**src/rtl/meteor_spawn_scheduler.sv**
```systemverilog
// Meteor spawn scheduler: paces meteor spawns from frame ticks, hands each
// spawn to a free slot round-robin over a valid/ready handshake, and ramps
// difficulty by shortening the spawn interval as spawns are accepted.
module meteor_spawn_scheduler #(
   parameter int unsigned NUM_SLOTS        = 4,
   parameter int unsigned INIT_INTERVAL    = 60,
   parameter int unsigned MIN_INTERVAL     = 15,
   parameter int unsigned STEP             = 5,
   parameter int unsigned SPAWNS_PER_LEVEL = 8
) (
   input  logic                 clk,
   input  logic                 rst_n,
   input  logic                 frame_tick,
   input  logic                 enable,
   input  logic [15:0]          rnd,
   input  logic [NUM_SLOTS-1:0] retire,
   output logic                 spawn_valid,
   input  logic                 spawn_ready,
   output logic [1:0]           spawn_slot,
   output logic [9:0]           spawn_x,
   output logic [9:0]           spawn_y,
   output logic [9:0]           spawn_size,
   output logic [NUM_SLOTS-1:0] active_mask,
   output logic [7:0]           interval,
   output logic [2:0]           level
);

   typedef enum logic [1:0] {
      WAIT  = 2'd0,
      PICK  = 2'd1,
      OFFER = 2'd2
   } state_t;

   localparam logic [7:0] INIT_V  = 8'(INIT_INTERVAL);
   localparam logic [8:0] MIN_V   = 9'(MIN_INTERVAL);
   localparam logic [8:0] STEP_V  = 9'(STEP);
   localparam logic [7:0] LVL_END = 8'(SPAWNS_PER_LEVEL - 1);
   localparam logic [1:0] LAST_RST = 2'(NUM_SLOTS - 1);

   state_t               state_q, state_d;
   logic [7:0]           timer_q, timer_d;
   logic [NUM_SLOTS-1:0] active_q, active_d;
   logic [1:0]           slot_q, slot_d;
   logic [1:0]           last_q, last_d;
   logic [9:0]           x_q, x_d;
   logic [9:0]           y_q, y_d;
   logic [9:0]           size_q, size_d;
   logic [7:0]           interval_q, interval_d;
   logic [2:0]           level_q, level_d;
   logic [7:0]           cnt_q, cnt_d;

   logic                 pick_found;
   logic [1:0]           pick_idx;
   int unsigned          cand;

   // Round-robin search: first free slot upward from last_granted+1, wrapping.
   always_comb begin
      pick_found = 1'b0;
      pick_idx   = last_q;
      cand       = 0;
      for (int unsigned i = 1; i <= NUM_SLOTS; i++) begin
         cand = (32'(last_q) + i) % NUM_SLOTS;
         if (!pick_found && !active_q[cand[1:0]]) begin
            pick_found = 1'b1;
            pick_idx   = cand[1:0];
         end
      end
   end

   // Next-state logic for the spawn FSM, slot occupancy and difficulty.
   always_comb begin
      state_d    = state_q;
      timer_d    = timer_q;
      active_d   = active_q & ~retire;
      slot_d     = slot_q;
      last_d     = last_q;
      x_d        = x_q;
      y_d        = y_q;
      size_d     = size_q;
      interval_d = interval_q;
      level_d    = level_q;
      cnt_d      = cnt_q;

      case (state_q)
         WAIT: begin
            if (frame_tick && enable && (timer_q < interval_q))
               timer_d = timer_q + 8'd1;
            if ((timer_q >= interval_q) && !(&active_q))
               state_d = PICK;
         end
         PICK: begin
            slot_d  = pick_idx;
            x_d     = 10'd640 + {4'd0, rnd[15:10]};
            y_d     = {2'd0, rnd[9:2]};
            size_d  = 10'd20 + ({8'd0, rnd[1:0]} * 10'd10);
            state_d = OFFER;
         end
         OFFER: begin
            if (spawn_ready) begin
               // Grant wins over any retire on the same slot; that slot was
               // free, so a retire there is a no-op anyway.
               active_d[slot_q] = 1'b1;
               last_d  = slot_q;
               timer_d = '0;
               state_d = WAIT;
               if (cnt_q == LVL_END) begin
                  cnt_d = '0;
                  if (level_q != 3'd7)
                     level_d = level_q + 3'd1;
                  if ({1'b0, interval_q} >= (MIN_V + STEP_V))
                     interval_d = interval_q - STEP_V[7:0];
                  else
                     interval_d = MIN_V[7:0];
               end else begin
                  cnt_d = cnt_q + 8'd1;
               end
            end
         end
         default: state_d = WAIT;
      endcase
   end

   // State registers with asynchronous active-low reset.
   always_ff @(posedge clk or negedge rst_n) begin
      if (!rst_n) begin
         state_q    <= WAIT;
         timer_q    <= '0;
         active_q   <= '0;
         slot_q     <= '0;
         last_q     <= LAST_RST;
         x_q        <= '0;
         y_q        <= '0;
         size_q     <= '0;
         interval_q <= INIT_V;
         level_q    <= '0;
         cnt_q      <= '0;
      end else begin
         state_q    <= state_d;
         timer_q    <= timer_d;
         active_q   <= active_d;
         slot_q     <= slot_d;
         last_q     <= last_d;
         x_q        <= x_d;
         y_q        <= y_d;
         size_q     <= size_d;
         interval_q <= interval_d;
         level_q    <= level_d;
         cnt_q      <= cnt_d;
      end
   end

   assign spawn_valid = (state_q == OFFER);
   assign spawn_slot  = slot_q;
   assign spawn_x     = x_q;
   assign spawn_y     = y_q;
   assign spawn_size  = size_q;
   assign active_mask = active_q;
   assign interval    = interval_q;
   assign level       = level_q;

endmodule

```
**config.mk**
```make
export PLATFORM = asap7
export DESIGN_NAME = meteor_spawn_scheduler
export DESIGN_NICKNAME = d
export VERILOG_FILES = /design/src/rtl/meteor_spawn_scheduler.sv
export SDC_FILE = /design/constraint.sdc
export NUM_CORES = 1
export LEC_CHECK = 0
export BUFFER_PORTS_ARGS = -buffer_cell BUFx4_ASAP7_75t_R
export CELL_PAD_IN_SITES_DETAIL_PLACEMENT = 1
export CELL_PAD_IN_SITES_GLOBAL_PLACEMENT = 1
export CORE_UTILIZATION = 47
export CORNER = BC
export CTS_BUF_LIST = BUFx16f_ASAP7_75t_R
export DETAILED_ROUTE_END_ITERATION = 10
export PLACE_DENSITY = 0.95
export SYNTH_ARGS = -nofsm -noshare
export SYNTH_HDL_FRONTEND = slang
export SYNTH_SLANG_ARGS = --single-unit
```
**constraint.sdc**
```tcl
# times in ps, capacitances in fF
create_clock -name clk -period 590 [get_ports clk]
set_clock_uncertainty 20 [all_clocks]
set_input_delay 88.5 -clock clk [delete_from_list [all_inputs] [get_ports clk]]
set_output_delay 88.5 -clock clk [all_outputs]
set_load 2 [all_outputs]
```
==> metrics.txt, run 1 <==
# TYPE chip_impl_metric gauge
chip_impl_info{name="status",value="finished clean"} 1
chip_impl_metric{name="syn-instance-count",unit=""} 312
chip_impl_metric{name="htree_depth",unit=""} 3
chip_impl_info{name="critical_path.cell_chain",value="OR3x1, OR4x1, OR3x1, OR3x1, XOR2x2"} 1
chip_impl_metric{name="post-place-ws",unit="ps"} 276
chip_impl_metric{name="antenna-diode-count",unit=""} 0
chip_impl_metric{name="cts-root-to-sink-buffers",unit=""} 2
chip_impl_metric{name="worst_ir_drop_vdd",unit="µV"} 3530
chip_impl_metric{name="dp.final_hpwl",unit="µm"} 698
chip_impl_info{name="cts_tree",value="done"} 1
chip_impl_metric{name="detailedRoute.firstIterationViolations",unit=""} 92
chip_impl_info{name="min_path_type",value="reg -> reg"} 1
chip_impl_metric{name="drc_errors",unit=""} 0
chip_impl_metric{name="pin_count_of_the_biggest_net_entering_global_routing",unit=""} 58
chip_impl_metric{name="final_tns_setup",unit="ps"} 0
chip_impl_metric{name="initial_core_util",unit="%"} 48.5
chip_impl_metric{name="drt-wirelength-per-cell",unit="µm"} 1.99
chip_impl_metric{name="layout-drive-gt1-share",unit="%"} 31.7
chip_impl_metric{name="clk_transition_reported_paths",unit="ps"} 7
chip_impl_metric{name="finalNetCount",unit=""} 453
chip_impl_metric{name="power_per_cell_area",unit="mW/mm²"} 10800
chip_impl_metric{name="m3_wirelength",unit="µm"} 532
chip_impl_metric{name="die_area",unit="µm²"} 137
chip_impl_info{name="rsz0062_at_grt",value="false"} 1
chip_impl_metric{name="number_of_global_route_vias_before_repair",unit=""} 3255
chip_impl_metric{name="worst_case_reg_to_reg_path_depth",unit=""} 5
chip_impl_metric{name="timing.critical_path.required",unit="ps"} 591
chip_impl_metric{name="ys_types",unit=""} 36
chip_impl_metric{name="worst_pin_slew",unit="ps"} 120
chip_impl_info{name="path_common_cell",value="OR3x1_ASAP7_75t_R"} 1
chip_impl_metric{name="postSynthAreaPerCell",unit="µm²"} 0.142
chip_impl_info{name="cp-end-kind",value="register"} 1
chip_impl_metric{name="timing.hold.worst_path_depth",unit=""} 1
chip_impl_metric{name="ys_warn_count",unit=""} 1
chip_impl_metric{name="clk-insertion-delay-late",unit="ps"} 37
chip_impl_metric{name="number_of_gates_on_the_worst_path_with_buffers_counted",unit=""} 5
chip_impl_metric{name="finalWorstPathRequiredPeriod",unit="ps"} 311
chip_impl_info{name="cpLargestDelayFamily",value="simple AND/OR/NAND/NOR gates"} 1
chip_impl_metric{name="cts_hold_buf",unit=""} 0
chip_impl_metric{name="detail_route.wirelength",unit="µm"} 999
chip_impl_metric{name="num-fill-cells",unit=""} 683
chip_impl_metric{name="grt_pass1_wl",unit="µm"} 1620
chip_impl_metric{name="maxCapViolCount",unit=""} 0
chip_impl_metric{name="numClockSinks",unit=""} 57
chip_impl_metric{name="m2_length",unit="µm"} 330
chip_impl_metric{name="finalSetupViolCount",unit=""} 0
chip_impl_metric{name="floorplan.die.width",unit="µm"} 11.7
chip_impl_metric{name="power_leakage",unit="nW"} 31.1
chip_impl_metric{name="placement_rows",unit=""} 35
chip_impl_metric{name="slew_headroom",unit="%"} 62.5
chip_impl_metric{name="m4_usage",unit="%"} 2.26
chip_impl_metric{name="cts-buffers-inserted",unit=""} 9
chip_impl_metric{name="yosysSeqAreaShare",unit="%"} 48.8
chip_impl_metric{name="dr_total_vias",unit=""} 3267
chip_impl_metric{name="gr-usage-all-layers",unit="%"} 9.25
chip_impl_metric{name="global_route.usage.m2",unit="%"} 19.1
chip_impl_metric{name="timing_hold_violations_final",unit=""} 0
chip_impl_metric{name="yosys_register_bits",unit=""} 57
chip_impl_metric{name="report.final.slew_viol_count",unit=""} 0
chip_impl_metric{name="boundaryPins",unit=""} 73
chip_impl_metric{name="routabilityCongestion",unit=""} 0.536
chip_impl_metric{name="core_region_area",unit="µm²"} 91.3
chip_impl_metric{name="cpPeakStageDelay",unit="ps"} 85
chip_impl_metric{name="post-route-period-util",unit="%"} 52.7
chip_impl_metric{name="cp_max_fo",unit=""} 21
chip_impl_metric{name="syn-cell-area",unit="µm²"} 44.3
chip_impl_metric{name="gr-usage-m3",unit="%"} 20.0
chip_impl_metric{name="area.growth.synth_to_final",unit="%"} 28.9
chip_impl_metric{name="async_flop_share",unit="%"} 100
chip_impl_metric{name="number_of_vias_per_cell_after_detailed_routing",unit=""} 6.51
chip_impl_metric{name="worst_slack",unit="ps"} 279
chip_impl_metric{name="detailroute.wirelength.m4",unit="µm"} 83
chip_impl_info{name="top_usage_layer",value="M3"} 1
chip_impl_info{name="clock-root-buffer",value="BUFx16f_ASAP7_75t_R"} 1
chip_impl_metric{name="detailedRoute.firstPassIterationCount",unit=""} 4
chip_impl_info{name="timing.critical_path.slowest_stage_cell",value="DFFASRHQNx1_ASAP7_75t_R"} 1
chip_impl_metric{name="totalPowerFinal",unit="mW"} 0.616
chip_impl_info{name="synth-main-ff-cell",value="DFFASRHQNx1_ASAP7_75t_R"} 1
chip_impl_metric{name="chipHeight",unit="µm"} 11.7
chip_impl_metric{name="port_buffers",unit=""} 63
chip_impl_info{name="critical_path_source_type",value="register"} 1
chip_impl_metric{name="cts_setup_buffers",unit=""} 0
chip_impl_metric{name="cts_resized",unit=""} 0
chip_impl_metric{name="gr-total-overflow",unit=""} 0
chip_impl_metric{name="critical_path_buf_inv_count",unit=""} 0
chip_impl_metric{name="fmax",unit="MHz"} 3220
chip_impl_metric{name="data_arrival_at_the_endpoint_of_the_critical_path",unit="ps"} 312
chip_impl_metric{name="ant_nets",unit=""} 0
chip_impl_info{name="timing.setup.critical_path_class",value="reg -> reg"} 1
==> worst register-to-register path: stages (launching register included) <==
cell and delay (ps):
DFFASRHQNx1_ASAP7_75t_R 85, OR3x1_ASAP7_75t_R 64, OR4x1_ASAP7_75t_R 47, OR3x1_ASAP7_75t_R 32
OR3x1_ASAP7_75t_R 24, XOR2x2_ASAP7_75t_R 25
==> power breakdown <==
| part | switching, mW | leakage, nW | internal, mW |
|---|---|---|---|
| Clock | 0.0695 | 3.13 | 0.141 |
| Combinational | 0.0913 | 21.8 | 0.109 |
| Sequential | 0.0399 | 6.18 | 0.165 |
==> synthesized netlist by cell type (2+ instances only) <==
master                   number  area share (%)
OR2x2_ASAP7_75t_R             5            0.99
AOI21x1_ASAP7_75t_R           2            0.53
AO32x1_ASAP7_75t_R            7             1.8
AO21x1_ASAP7_75t_R           27             5.3
XOR2x2_ASAP7_75t_R            5             1.8
AO211x2_ASAP7_75t_R           2             1.1
BUFx2_ASAP7_75t_R            18             3.0
AO22x1_ASAP7_75t_R            2            0.59
NAND2x1_ASAP7_75t_R          12             2.4
OAI22x1_ASAP7_75t_R           3            0.99
INVx1_ASAP7_75t_R            55             5.4
XNOR2x2_ASAP7_75t_R           5             1.8
OA21x2_ASAP7_75t_R           16             3.7
OAI21x1_ASAP7_75t_R           7             1.8
OR4x1_ASAP7_75t_R             6             1.4
NOR2x1_ASAP7_75t_R            6             1.2
DFFASRHQNx1_ASAP7_75t_R      57              49
AND2x2_ASAP7_75t_R           12             2.4
NAND3x1_ASAP7_75t_R           2            0.72
OA211x2_ASAP7_75t_R           9             2.4
OR3x1_ASAP7_75t_R            14             2.8
AOI22x1_ASAP7_75t_R           2            0.66
BUFx3_ASAP7_75t_R             3            0.59
AND3x1_ASAP7_75t_R           23             4.5
==> stage by stage <==
step	cell area, µm²	instances	hold WS [ps]	util (%)
floorplan	47.1	376	17.6	-
global placement	53.9	487	18.8	59.0
detailed placement	53.9	487	19.2	59.0
CTS	57.1	502	19.4	62.5
global route	57.1	502	19.8	62.5
finish	57.1	502	19.6	62.5
==> registers in the layout, indices dropped and copies added, names as in the netlist <==
signal	count
level	3
last_q	2
spawn_x	7
cnt_q	8
state_q	2
timer_q	8
interval	8
active_mask	4
spawn_y	8
spawn_size	5
spawn_slot	2
==> per-layer routing <==
metal,vias up,share of wire [%]
M1,1200,-
M5,0,5.2
M6,0,0
M7,-,0
M4,60,8.3
M2,1799,33
M3,208,53
==> kinds of logic after synthesis <==
family                 count (synthesis)  share of synthesized area [%]
buffers and inverters                 78                           9.42
AO/OA/AOI/OAI                         81                           20.6
XOR/XNOR                              10                           3.62
other                                  2                          0.198
flip-flops                            57                           48.8
AND/OR/NAND/NOR                       84                           17.4
==> final timing paths <==
kind	startpoint	endpoint	slack, ps
setup / recovery	state_q[1]$_DFFE_PN0P_	cnt_q[7]$_DFFE_PN0P_	279
hold / removal	level[2]$_DFFE_PN0P_	level[2]$_DFFE_PN0P_	20
setup reg to reg	state_q[1]$_DFFE_PN0P_	cnt_q[7]$_DFFE_PN0P_	279
hold reg to reg	level[2]$_DFFE_PN0P_	level[2]$_DFFE_PN0P_	20
max in group asynchronous	rst_n	last_q[1]$_DFFE_PN1P_	447
min in group asynchronous	rst_n	level[0]$_DFFE_PN0P_	49
==> placed cells by master, fill, tap and decap left out, types with 3 or more instances in the layout <==
cell type and instances:
OR4x1_ASAP7_75t_R 6, BUFx16f_ASAP7_75t_R 9, NOR2x1_ASAP7_75t_R 6, OA21x2_ASAP7_75t_R 16
NAND2x1_ASAP7_75t_R 12, OR3x1_ASAP7_75t_R 14, XOR2x2_ASAP7_75t_R 5, OR2x2_ASAP7_75t_R 5
INVx1_ASAP7_75t_R 55, AO21x1_ASAP7_75t_R 27, AND3x1_ASAP7_75t_R 23, INVx2_ASAP7_75t_R 6
TIELOx1_ASAP7_75t_R 9, OAI21x1_ASAP7_75t_R 7, OAI22x1_ASAP7_75t_R 3, TIEHIx1_ASAP7_75t_R 57
BUFx4_ASAP7_75t_R 63, XNOR2x2_ASAP7_75t_R 5, DFFASRHQNx1_ASAP7_75t_R 57, AO32x1_ASAP7_75t_R 7
OA211x2_ASAP7_75t_R 9, AND2x2_ASAP7_75t_R 12
==> layout make-up <==
type                            instances  area, µm²  area share (%)
Timing Repair Buffer                   63       6.43            11.3
Inverter                               56       2.48            4.34
Clock buffer                            9       2.89            5.06
Sequential cell                        57       21.6            37.8
Tap cell                               70       2.04            3.58
Clock inverter                          6      0.350           0.613
Tie cell                               66       2.89            5.06
Multi-Input combinational cell        175       18.4            32.3
Note: power is estimated with default switching activity, not from simulation.
==> run 2, diff against run 1 <==
--- a/config.mk
+++ b/config.mk
@@ -8,11 +8,11 @@
 export BUFFER_PORTS_ARGS = -buffer_cell BUFx4_ASAP7_75t_R
 export CELL_PAD_IN_SITES_DETAIL_PLACEMENT = 1
 export CELL_PAD_IN_SITES_GLOBAL_PLACEMENT = 1
-export CORE_UTILIZATION = 47
+export CORE_UTILIZATION = 44
 export CORNER = BC
 export CTS_BUF_LIST = BUFx16f_ASAP7_75t_R
 export DETAILED_ROUTE_END_ITERATION = 10
-export PLACE_DENSITY = 0.95
+export PLACE_DENSITY = 0.93
 export SYNTH_ARGS = -nofsm -noshare
 export SYNTH_HDL_FRONTEND = slang
 export SYNTH_SLANG_ARGS = --single-unit
==> constraint.sdc (replaced) <==
# times in ps, capacitances in fF
create_clock -name clk -period 310 [get_ports clk]
set_clock_uncertainty 20 [all_clocks]
set_input_delay 46.5 -clock clk [delete_from_list [all_inputs] [get_ports clk]]
set_output_delay 46.5 -clock clk [all_outputs]
set_load 2 [all_outputs]
==> run 2 against run 1 <==
Worst setup slack lost 210 ps; total power is 93% higher; non-clock buffer count is 5 higher; first-iteration DRC count is 7.6% higher; sequential power up 85%; highest routed layer unchanged.
==> metrics.txt, run 2 (same netlist as run 1, synthesis figures left out) <==
# TYPE chip_impl_metric gauge
chip_impl_metric{name="final_tns_setup",unit="ps"} 0
chip_impl_metric{name="routabilityCongestion",unit=""} 0.539
chip_impl_metric{name="critical_path_buf_inv_count",unit=""} 0
chip_impl_metric{name="maxCapViolCount",unit=""} 0
chip_impl_metric{name="core_region_area",unit="µm²"} 97.1
chip_impl_metric{name="die_area",unit="µm²"} 145
chip_impl_metric{name="cts-root-to-sink-buffers",unit=""} 2
chip_impl_metric{name="data_arrival_at_the_endpoint_of_the_critical_path",unit="ps"} 246
chip_impl_metric{name="port_buffers",unit=""} 63
chip_impl_metric{name="htree_depth",unit=""} 3
chip_impl_metric{name="switching_share",unit="%"} 33.1
chip_impl_metric{name="number_of_global_route_vias_before_repair",unit=""} 3368
chip_impl_metric{name="post-route-period-util",unit="%"} 79.3
chip_impl_info{name="clock-root-buffer",value="BUFx16f_ASAP7_75t_R"} 1
chip_impl_info{name="critical_path_source_type",value="register"} 1
chip_impl_info{name="critical_path.cell_chain",value="XNOR2x2, OA211x2, OA211x2, AO211x2, NOR2x1, AO22x1"} 1
chip_impl_metric{name="clockPowerShare",unit="%"} 34.6
chip_impl_metric{name="gr-total-overflow",unit=""} 0
chip_impl_metric{name="intPower",unit="mW"} 0.797
chip_impl_metric{name="detailedRoute.firstIterationViolations",unit=""} 99
chip_impl_info{name="status",value="finished clean"} 1
chip_impl_metric{name="finalNetCount",unit=""} 458
chip_impl_metric{name="number_of_vias_per_cell_after_detailed_routing",unit=""} 6.56
chip_impl_metric{name="fmax",unit="MHz"} 4070
chip_impl_metric{name="detail_route.wirelength",unit="µm"} 1020
chip_impl_info{name="final_cell_mix",value="BUFx4_ASAP7_75t_R, DFFASRHQNx1_ASAP7_75t_R, TIEHIx1_ASAP7_75t_R"} 1
chip_impl_metric{name="comb_power_share",unit="%"} 33.5
chip_impl_metric{name="timing.critical_path.required",unit="ps"} 310
chip_impl_info{name="cp-end-kind",value="register"} 1
chip_impl_metric{name="drt-wirelength-per-cell",unit="µm"} 2.01
chip_impl_metric{name="ant_nets",unit=""} 0
chip_impl_metric{name="gr-usage-all-layers",unit="%"} 8.79
chip_impl_metric{name="finalSetupViolCount",unit=""} 0
chip_impl_metric{name="clk_transition_reported_paths",unit="ps"} 8
chip_impl_info{name="path_common_cell",value="OA211x2_ASAP7_75t_R"} 1
chip_impl_info{name="min_path_type",value="in -> async"} 1
chip_impl_metric{name="power.sequential.fraction",unit="%"} 31.9
chip_impl_info{name="timing.setup.critical_path_class",value="reg -> reg"} 1
chip_impl_metric{name="dr_total_vias",unit=""} 3348
chip_impl_metric{name="report.final.slew_viol_count",unit=""} 0
chip_impl_metric{name="detailed_place.area",unit="µm²"} 54.2
chip_impl_metric{name="utilization",unit="%"} 59.4
chip_impl_metric{name="cts_resized",unit=""} 0
chip_impl_metric{name="numClockSinks",unit=""} 57
chip_impl_metric{name="initial_core_util",unit="%"} 45.6
chip_impl_metric{name="fin_area",unit="µm²"} 57.7
chip_impl_metric{name="boundaryPins",unit=""} 73
chip_impl_info{name="timing.critical_path.slowest_stage_cell",value="DFFASRHQNx1_ASAP7_75t_R"} 1
chip_impl_metric{name="placedCellCount",unit=""} 492
chip_impl_metric{name="area.growth.synth_to_final",unit="%"} 30.2
chip_impl_metric{name="cts-buffers-inserted",unit=""} 9
chip_impl_metric{name="power_per_cell_area",unit="mW/mm²"} 20700
chip_impl_metric{name="worst_pin_slew",unit="ps"} 146
chip_impl_metric{name="layout-drive-gt1-share",unit="%"} 32.4
chip_impl_metric{name="detailedRoute.firstPassIterationCount",unit=""} 4
chip_impl_metric{name="worst_ir_drop_vdd",unit="µV"} 6530
chip_impl_metric{name="reg2reg_setup_slack",unit="ps"} 64
chip_impl_metric{name="clk-insertion-delay-late",unit="ps"} 37
chip_impl_metric{name="finalWorstPathRequiredPeriod",unit="ps"} 246
chip_impl_metric{name="grt_pass1_wl",unit="µm"} 1680
chip_impl_metric{name="chipHeight",unit="µm"} 12.0
chip_impl_info{name="rsz0062_at_grt",value="false"} 1
chip_impl_metric{name="pin_count_of_the_biggest_net_entering_global_routing",unit=""} 58
chip_impl_metric{name="antenna-diode-count",unit=""} 0
chip_impl_metric{name="placement_rows",unit=""} 36
chip_impl_metric{name="power_leakage",unit="nW"} 31.7
chip_impl_metric{name="cpPeakStageDelay",unit="ps"} 53
chip_impl_metric{name="p_sw",unit="mW"} 0.395
chip_impl_info{name="layout.cells.most_common",value="BUFx4_ASAP7_75t_R"} 1
chip_impl_metric{name="cp_max_fo",unit=""} 7
chip_impl_info{name="cts_tree",value="done"} 1
chip_impl_metric{name="post_layout_nonfiller_instances",unit=""} 510
chip_impl_info{name="cpLargestDelayFamily",value="compound AO/OA/AOI/OAI gates"} 1
chip_impl_metric{name="dp.final_hpwl",unit="µm"} 698
chip_impl_metric{name="floorplan.die.width",unit="µm"} 12.0
chip_impl_metric{name="slew_headroom",unit="%"} 54.2
chip_impl_metric{name="timing_hold_violations_final",unit=""} 0
chip_impl_metric{name="drc_errors",unit=""} 0
run 2: cell count changes in the layout (fill, tap and decap cells not counted):
cell,previous run,this run
INVx4_ASAP7_75t_R,0,1
BUFx3_ASAP7_75t_R,0,3
INVx3_ASAP7_75t_R,1,3
INVx2_ASAP7_75t_R,6,3
BUFx2_ASAP7_75t_R,0,2
INVx1_ASAP7_75t_R,55,56
run 2: routing by layer:
layer	track usage, %	vias up	wire length, µm
M1	-	1211	-
M2	18.4	1870	347
M3	18.9	204	545
M4	1.93	63	76
M5	3.59	0	54
M6	0	0	0
M7	0	-	0
run 2: through the flow:
step	hold WS, ps	setup slack [ps]	total power, mW
CTS	10.1	66.7	1.19
finish	1.11	64.1	1.19
global placement	19.0	65.6	0.764
detailed placement	19.4	62.6	0.774
global route	5.90	59.1	1.22
floorplan	0.708	72.0	0.670
run 2: repair_timing:
item / 4_1_cts / 5_1_grt
hold buffers: 2 / 0
setup buffers: 0 / 0
endpoints found under the hold margin: 2 / 0
run 2: cell type report:
| cell class | instances | area (µm²) |
|---|---|---|
| clock buffer | 9 | 2.89 |
| tie | 66 | 2.89 |
| tap | 72 | 2.10 |
| clock inverter | 7 | 0.452 |
| inverter | 56 | 2.48 |
| multi-input combinational | 175 | 18.4 |
| fill | 689 | 39.4 |
| sequential | 57 | 21.6 |
| timing repair buffer | 68 | 6.84 |
run 2: final timing paths:
kind | startpoint | to | depth (start not counted)
setup / recovery | interval[7]$_DFFE_PN0P_ | timer_q[1]$_DFFE_PN0P_ | 6
hold / removal | rst_n | level[2]$_DFFE_PN0P_ | 1
setup reg to reg | interval[7]$_DFFE_PN0P_ | timer_q[1]$_DFFE_PN0P_ | 6
hold reg to reg | level[2]$_DFFE_PN0P_ | level[2]$_DFFE_PN0P_ | 1
max in group asynchronous | rst_n | last_q[0]$_DFFE_PN1P_ | 1
min in group clk | retire[2] | active_mask[2]$_DFF_PN0_ | 3
run 2: power by group through the flow:
stage / Combinational (mW) / Clock (mW) / Sequential, mW
after CTS: 0.400 / 0.413 / 0.380
after detailed placement: 0.393 / 0 / 0.381
after global routing: 0.417 / 0.421 / 0.385
after global placement: 0.386 / 0 / 0.379
final: 0.399 / 0.412 / 0.380
after floorplan: 0.308 / 0 / 0.361
==> run 3, diff against run 2 <==
==> constraint.sdc (replaced) <==
# times in ps, capacitances in fF
create_clock -name clk -period 250 [get_ports clk]
set_clock_uncertainty 20 [all_clocks]
set_input_delay 37.5 -clock clk [delete_from_list [all_inputs] [get_ports clk]]
set_output_delay 37.5 -clock clk [all_outputs]
set_load 2 [all_outputs]
==> run 3 against run 2 <==
Via count grew 2.3%; cell area is 1.5% higher; total power rose by 26%; non-clock buffer count is 10 higher; hold slack improved by 1.4 ps; global-route usage rose by 0.42 points; utilization up 0.90 points; fmax rose by 2.1%; critical path type unchanged; critical endpoint is now timer_q[5]$_DFFE_PN0P_; highest routed layer unchanged.
==> metrics.txt, run 3 (same netlist as run 1, synthesis figures left out) <==
# TYPE chip_impl_metric gauge
chip_impl_metric{name="register_area",unit="µm²"} 21.6
chip_impl_metric{name="worst_slack",unit="ps"} 9.10
chip_impl_metric{name="ant_nets",unit=""} 0
chip_impl_info{name="final_cell_mix",value="BUFx4_ASAP7_75t_R, DFFASRHQNx1_ASAP7_75t_R, TIEHIx1_ASAP7_75t_R"} 1
chip_impl_metric{name="initial_core_util",unit="%"} 45.6
chip_impl_info{name="path_common_cell",value="OA211x2_ASAP7_75t_R"} 1
chip_impl_metric{name="number_of_gates_on_the_worst_path_with_buffers_counted",unit=""} 6
chip_impl_metric{name="cts_setup_buffers",unit=""} 0
chip_impl_metric{name="chipHeight",unit="µm"} 12.0
chip_impl_metric{name="power_leakage",unit="nW"} 32.9
chip_impl_metric{name="detailroute.wirelength.m4",unit="µm"} 89
chip_impl_metric{name="gr-total-overflow",unit=""} 0
chip_impl_metric{name="gr-usage-all-layers",unit="%"} 9.21
chip_impl_metric{name="clk-insertion-delay-late",unit="ps"} 36
chip_impl_metric{name="final_tns_setup",unit="ps"} 0
chip_impl_info{name="worst_r2r_endpoint",value="timer_q[5]$_DFFE_PN0P_"} 1
chip_impl_metric{name="boundaryPins",unit=""} 73
chip_impl_metric{name="pin_count_of_the_biggest_net_entering_global_routing",unit=""} 58
chip_impl_metric{name="grt_pass1_wl",unit="µm"} 1730
chip_impl_metric{name="cts-buffers-inserted",unit=""} 9
chip_impl_metric{name="num-fill-cells",unit=""} 705
chip_impl_metric{name="worst_case_reg_to_reg_path_depth",unit=""} 6
chip_impl_info{name="rsz0062_at_grt",value="false"} 1
chip_impl_info{name="worstSetupStartpoint",value="timer_q[7]$_DFFE_PN0P_"} 1
chip_impl_metric{name="m2_length",unit="µm"} 349
chip_impl_metric{name="timing.critical_path.required",unit="ps"} 250
chip_impl_metric{name="power_per_cell_area",unit="mW/mm²"} 25600
chip_impl_metric{name="reg2reg_setup_slack",unit="ps"} 9
chip_impl_info{name="cp-end-kind",value="register"} 1
chip_impl_metric{name="cpPeakStageDelay",unit="ps"} 46
chip_impl_metric{name="placedCellCount",unit=""} 501
chip_impl_info{name="timing.setup.critical_path_class",value="reg -> reg"} 1
chip_impl_metric{name="htree_depth",unit=""} 3
chip_impl_info{name="critical_path.reg2reg.startpoint",value="timer_q[7]$_DFFE_PN0P_"} 1
chip_impl_metric{name="cts_resized",unit=""} 0
chip_impl_metric{name="placement_rows",unit=""} 36
chip_impl_info{name="cpLargestDelayFamily",value="compound AO/OA/AOI/OAI gates"} 1
chip_impl_metric{name="detailedRoute.firstIterationViolations",unit=""} 81
chip_impl_metric{name="fin_area",unit="µm²"} 58.5
chip_impl_metric{name="post-route-period-util",unit="%"} 96.4
chip_impl_info{name="crit_end",value="timer_q[5]$_DFFE_PN0P_"} 1
chip_impl_info{name="min_path_type",value="in -> reg"} 1
chip_impl_info{name="timing.critical_path.slowest_stage_cell",value="DFFASRHQNx1_ASAP7_75t_R"} 1
chip_impl_metric{name="finalHoldWorstSlack",unit="ps"} 2.47
chip_impl_metric{name="report.final.slew_viol_count",unit=""} 0
chip_impl_metric{name="number_of_global_route_vias_before_repair",unit=""} 3445
chip_impl_metric{name="finalSetupViolCount",unit=""} 0
chip_impl_metric{name="area.growth.synth_to_final",unit="%"} 32.2
chip_impl_metric{name="critical_path_buf_inv_count",unit=""} 0
chip_impl_metric{name="numClockSinks",unit=""} 57
chip_impl_metric{name="detailed_place.area",unit="µm²"} 55.0
chip_impl_metric{name="worst_ir_drop_vdd",unit="µV"} 8510
chip_impl_info{name="status",value="finished clean"} 1
chip_impl_metric{name="worst_pin_slew",unit="ps"} 121
chip_impl_info{name="critical_path_source_type",value="register"} 1
chip_impl_metric{name="clk_transition_reported_paths",unit="ps"} 8
chip_impl_metric{name="antenna-diode-count",unit=""} 0
chip_impl_info{name="critical_path.cell_chain",value="XNOR2x2, OA211x2, OA211x2, AO211x2, NOR2x1, AO32x1"} 1
chip_impl_metric{name="layout-drive-gt1-share",unit="%"} 33.9
chip_impl_metric{name="detailedRoute.firstPassIterationCount",unit=""} 4
chip_impl_metric{name="finalWorstPathRequiredPeriod",unit="ps"} 241
chip_impl_info{name="cts_tree",value="done"} 1
chip_impl_metric{name="timing_hold_violations_final",unit=""} 0
chip_impl_metric{name="cts-root-to-sink-buffers",unit=""} 2
chip_impl_metric{name="finalNetCount",unit=""} 468
chip_impl_info{name="clock-root-buffer",value="BUFx16f_ASAP7_75t_R"} 1
chip_impl_metric{name="multi_input_area",unit="µm²"} 18.4
chip_impl_metric{name="drc_errors",unit=""} 0
chip_impl_metric{name="cp_max_fo",unit=""} 7
chip_impl_metric{name="post-place-ws",unit="ps"} 12.3
chip_impl_metric{name="number_of_vias_per_cell_after_detailed_routing",unit=""} 6.58
chip_impl_metric{name="core_region_area",unit="µm²"} 97.1
chip_impl_info{name="layout.cells.most_common",value="BUFx4_ASAP7_75t_R"} 1
chip_impl_metric{name="dr_total_vias",unit=""} 3424
chip_impl_metric{name="floorplan.die.width",unit="µm"} 12.0
chip_impl_metric{name="fmax",unit="MHz"} 4150
chip_impl_metric{name="die_area",unit="µm²"} 145
chip_impl_metric{name="slew_headroom",unit="%"} 62.1
chip_impl_metric{name="detail_route.wirelength",unit="µm"} 1080
chip_impl_metric{name="port_buffers",unit=""} 63
chip_impl_metric{name="dp.final_hpwl",unit="µm"} 711
chip_impl_metric{name="drt-wirelength-per-cell",unit="µm"} 2.07
chip_impl_metric{name="routabilityCongestion",unit=""} 0.539
chip_impl_metric{name="cts_hold_buf",unit=""} 2
chip_impl_metric{name="data_arrival_at_the_endpoint_of_the_critical_path",unit="ps"} 241
chip_impl_metric{name="post_layout_nonfiller_instances",unit=""} 520
chip_impl_metric{name="maxCapViolCount",unit=""} 0
chip_impl_metric{name="m3_wirelength",unit="µm"} 573
## run 3: cell count changes in the layout (fill, tap and decap cells not counted), sizes merged
cell  before  now
BUF       77   87
## run 3: worst min path at each step
stage | startpoint | endpoint | slack, ps | cells past startpoint
finish | retire[3] | active_mask[3]$_DFF_PN0_ | 2 | 3
global route | retire[3] | active_mask[3]$_DFF_PN0_ | 2 | 3
CTS | rst_n | level[1]$_DFFE_PN0P_ | 2 | 1
detailed placement | level[2]$_DFFE_PN0P_ | level[2]$_DFFE_PN0P_ | 19 | 1
global placement | level[2]$_DFFE_PN0P_ | level[2]$_DFFE_PN0P_ | 19 | 1
floorplan | rst_n | interval[2]$_DFFE_PN1P_ | -8 | 0
## run 3: cell type report
type                    count  share of cell area, %
clock buffers               9                   4.93
flip-flops and latches     57                   36.9
inverters                  56                   4.23
repair buffers             78                   13.2
multi-input cells         175                   31.5
clock inverters             7                  0.797
well taps                  72                   3.59
tie cells                  66                   4.93
## run 3: tightest hold or removal path, cell delays in order
cell and delay [ps]:
BUFx4_ASAP7_75t_R 14, INVx1_ASAP7_75t_R 4, AO32x1_ASAP7_75t_R 13
## run 3: report_power, final
part	switching [mW]	total, mW	leakage (nW)	internal, mW
logic	0.252	0.527	23.5	0.275
clock network	0.176	0.513	3.23	0.337
registers	0.0709	0.459	6.18	0.388
total	0.499	1.50	32.9	1.00
## run 3: through the flow
stage | utilization [%] | power [mW]
finish | 60.3 | 1.50
global route | 60.3 | 1.54
CTS | 60.2 | 1.50
detailed placement | 56.6 | 0.976
global placement | 56.6 | 0.963
floorplan | - | 0.830
## run 3: layer usage
metal | GRT usage, % | vias up | share of wire (%)
M7 | 0 | - | 0
M6 | 0 | 0 | 0
M5 | 4.15 | 0 | 5.8
M4 | 1.93 | 71 | 8.3
M3 | 20.5 | 263 | 53
M2 | 18.2 | 1859 | 32
M1 | - | 1231 | -
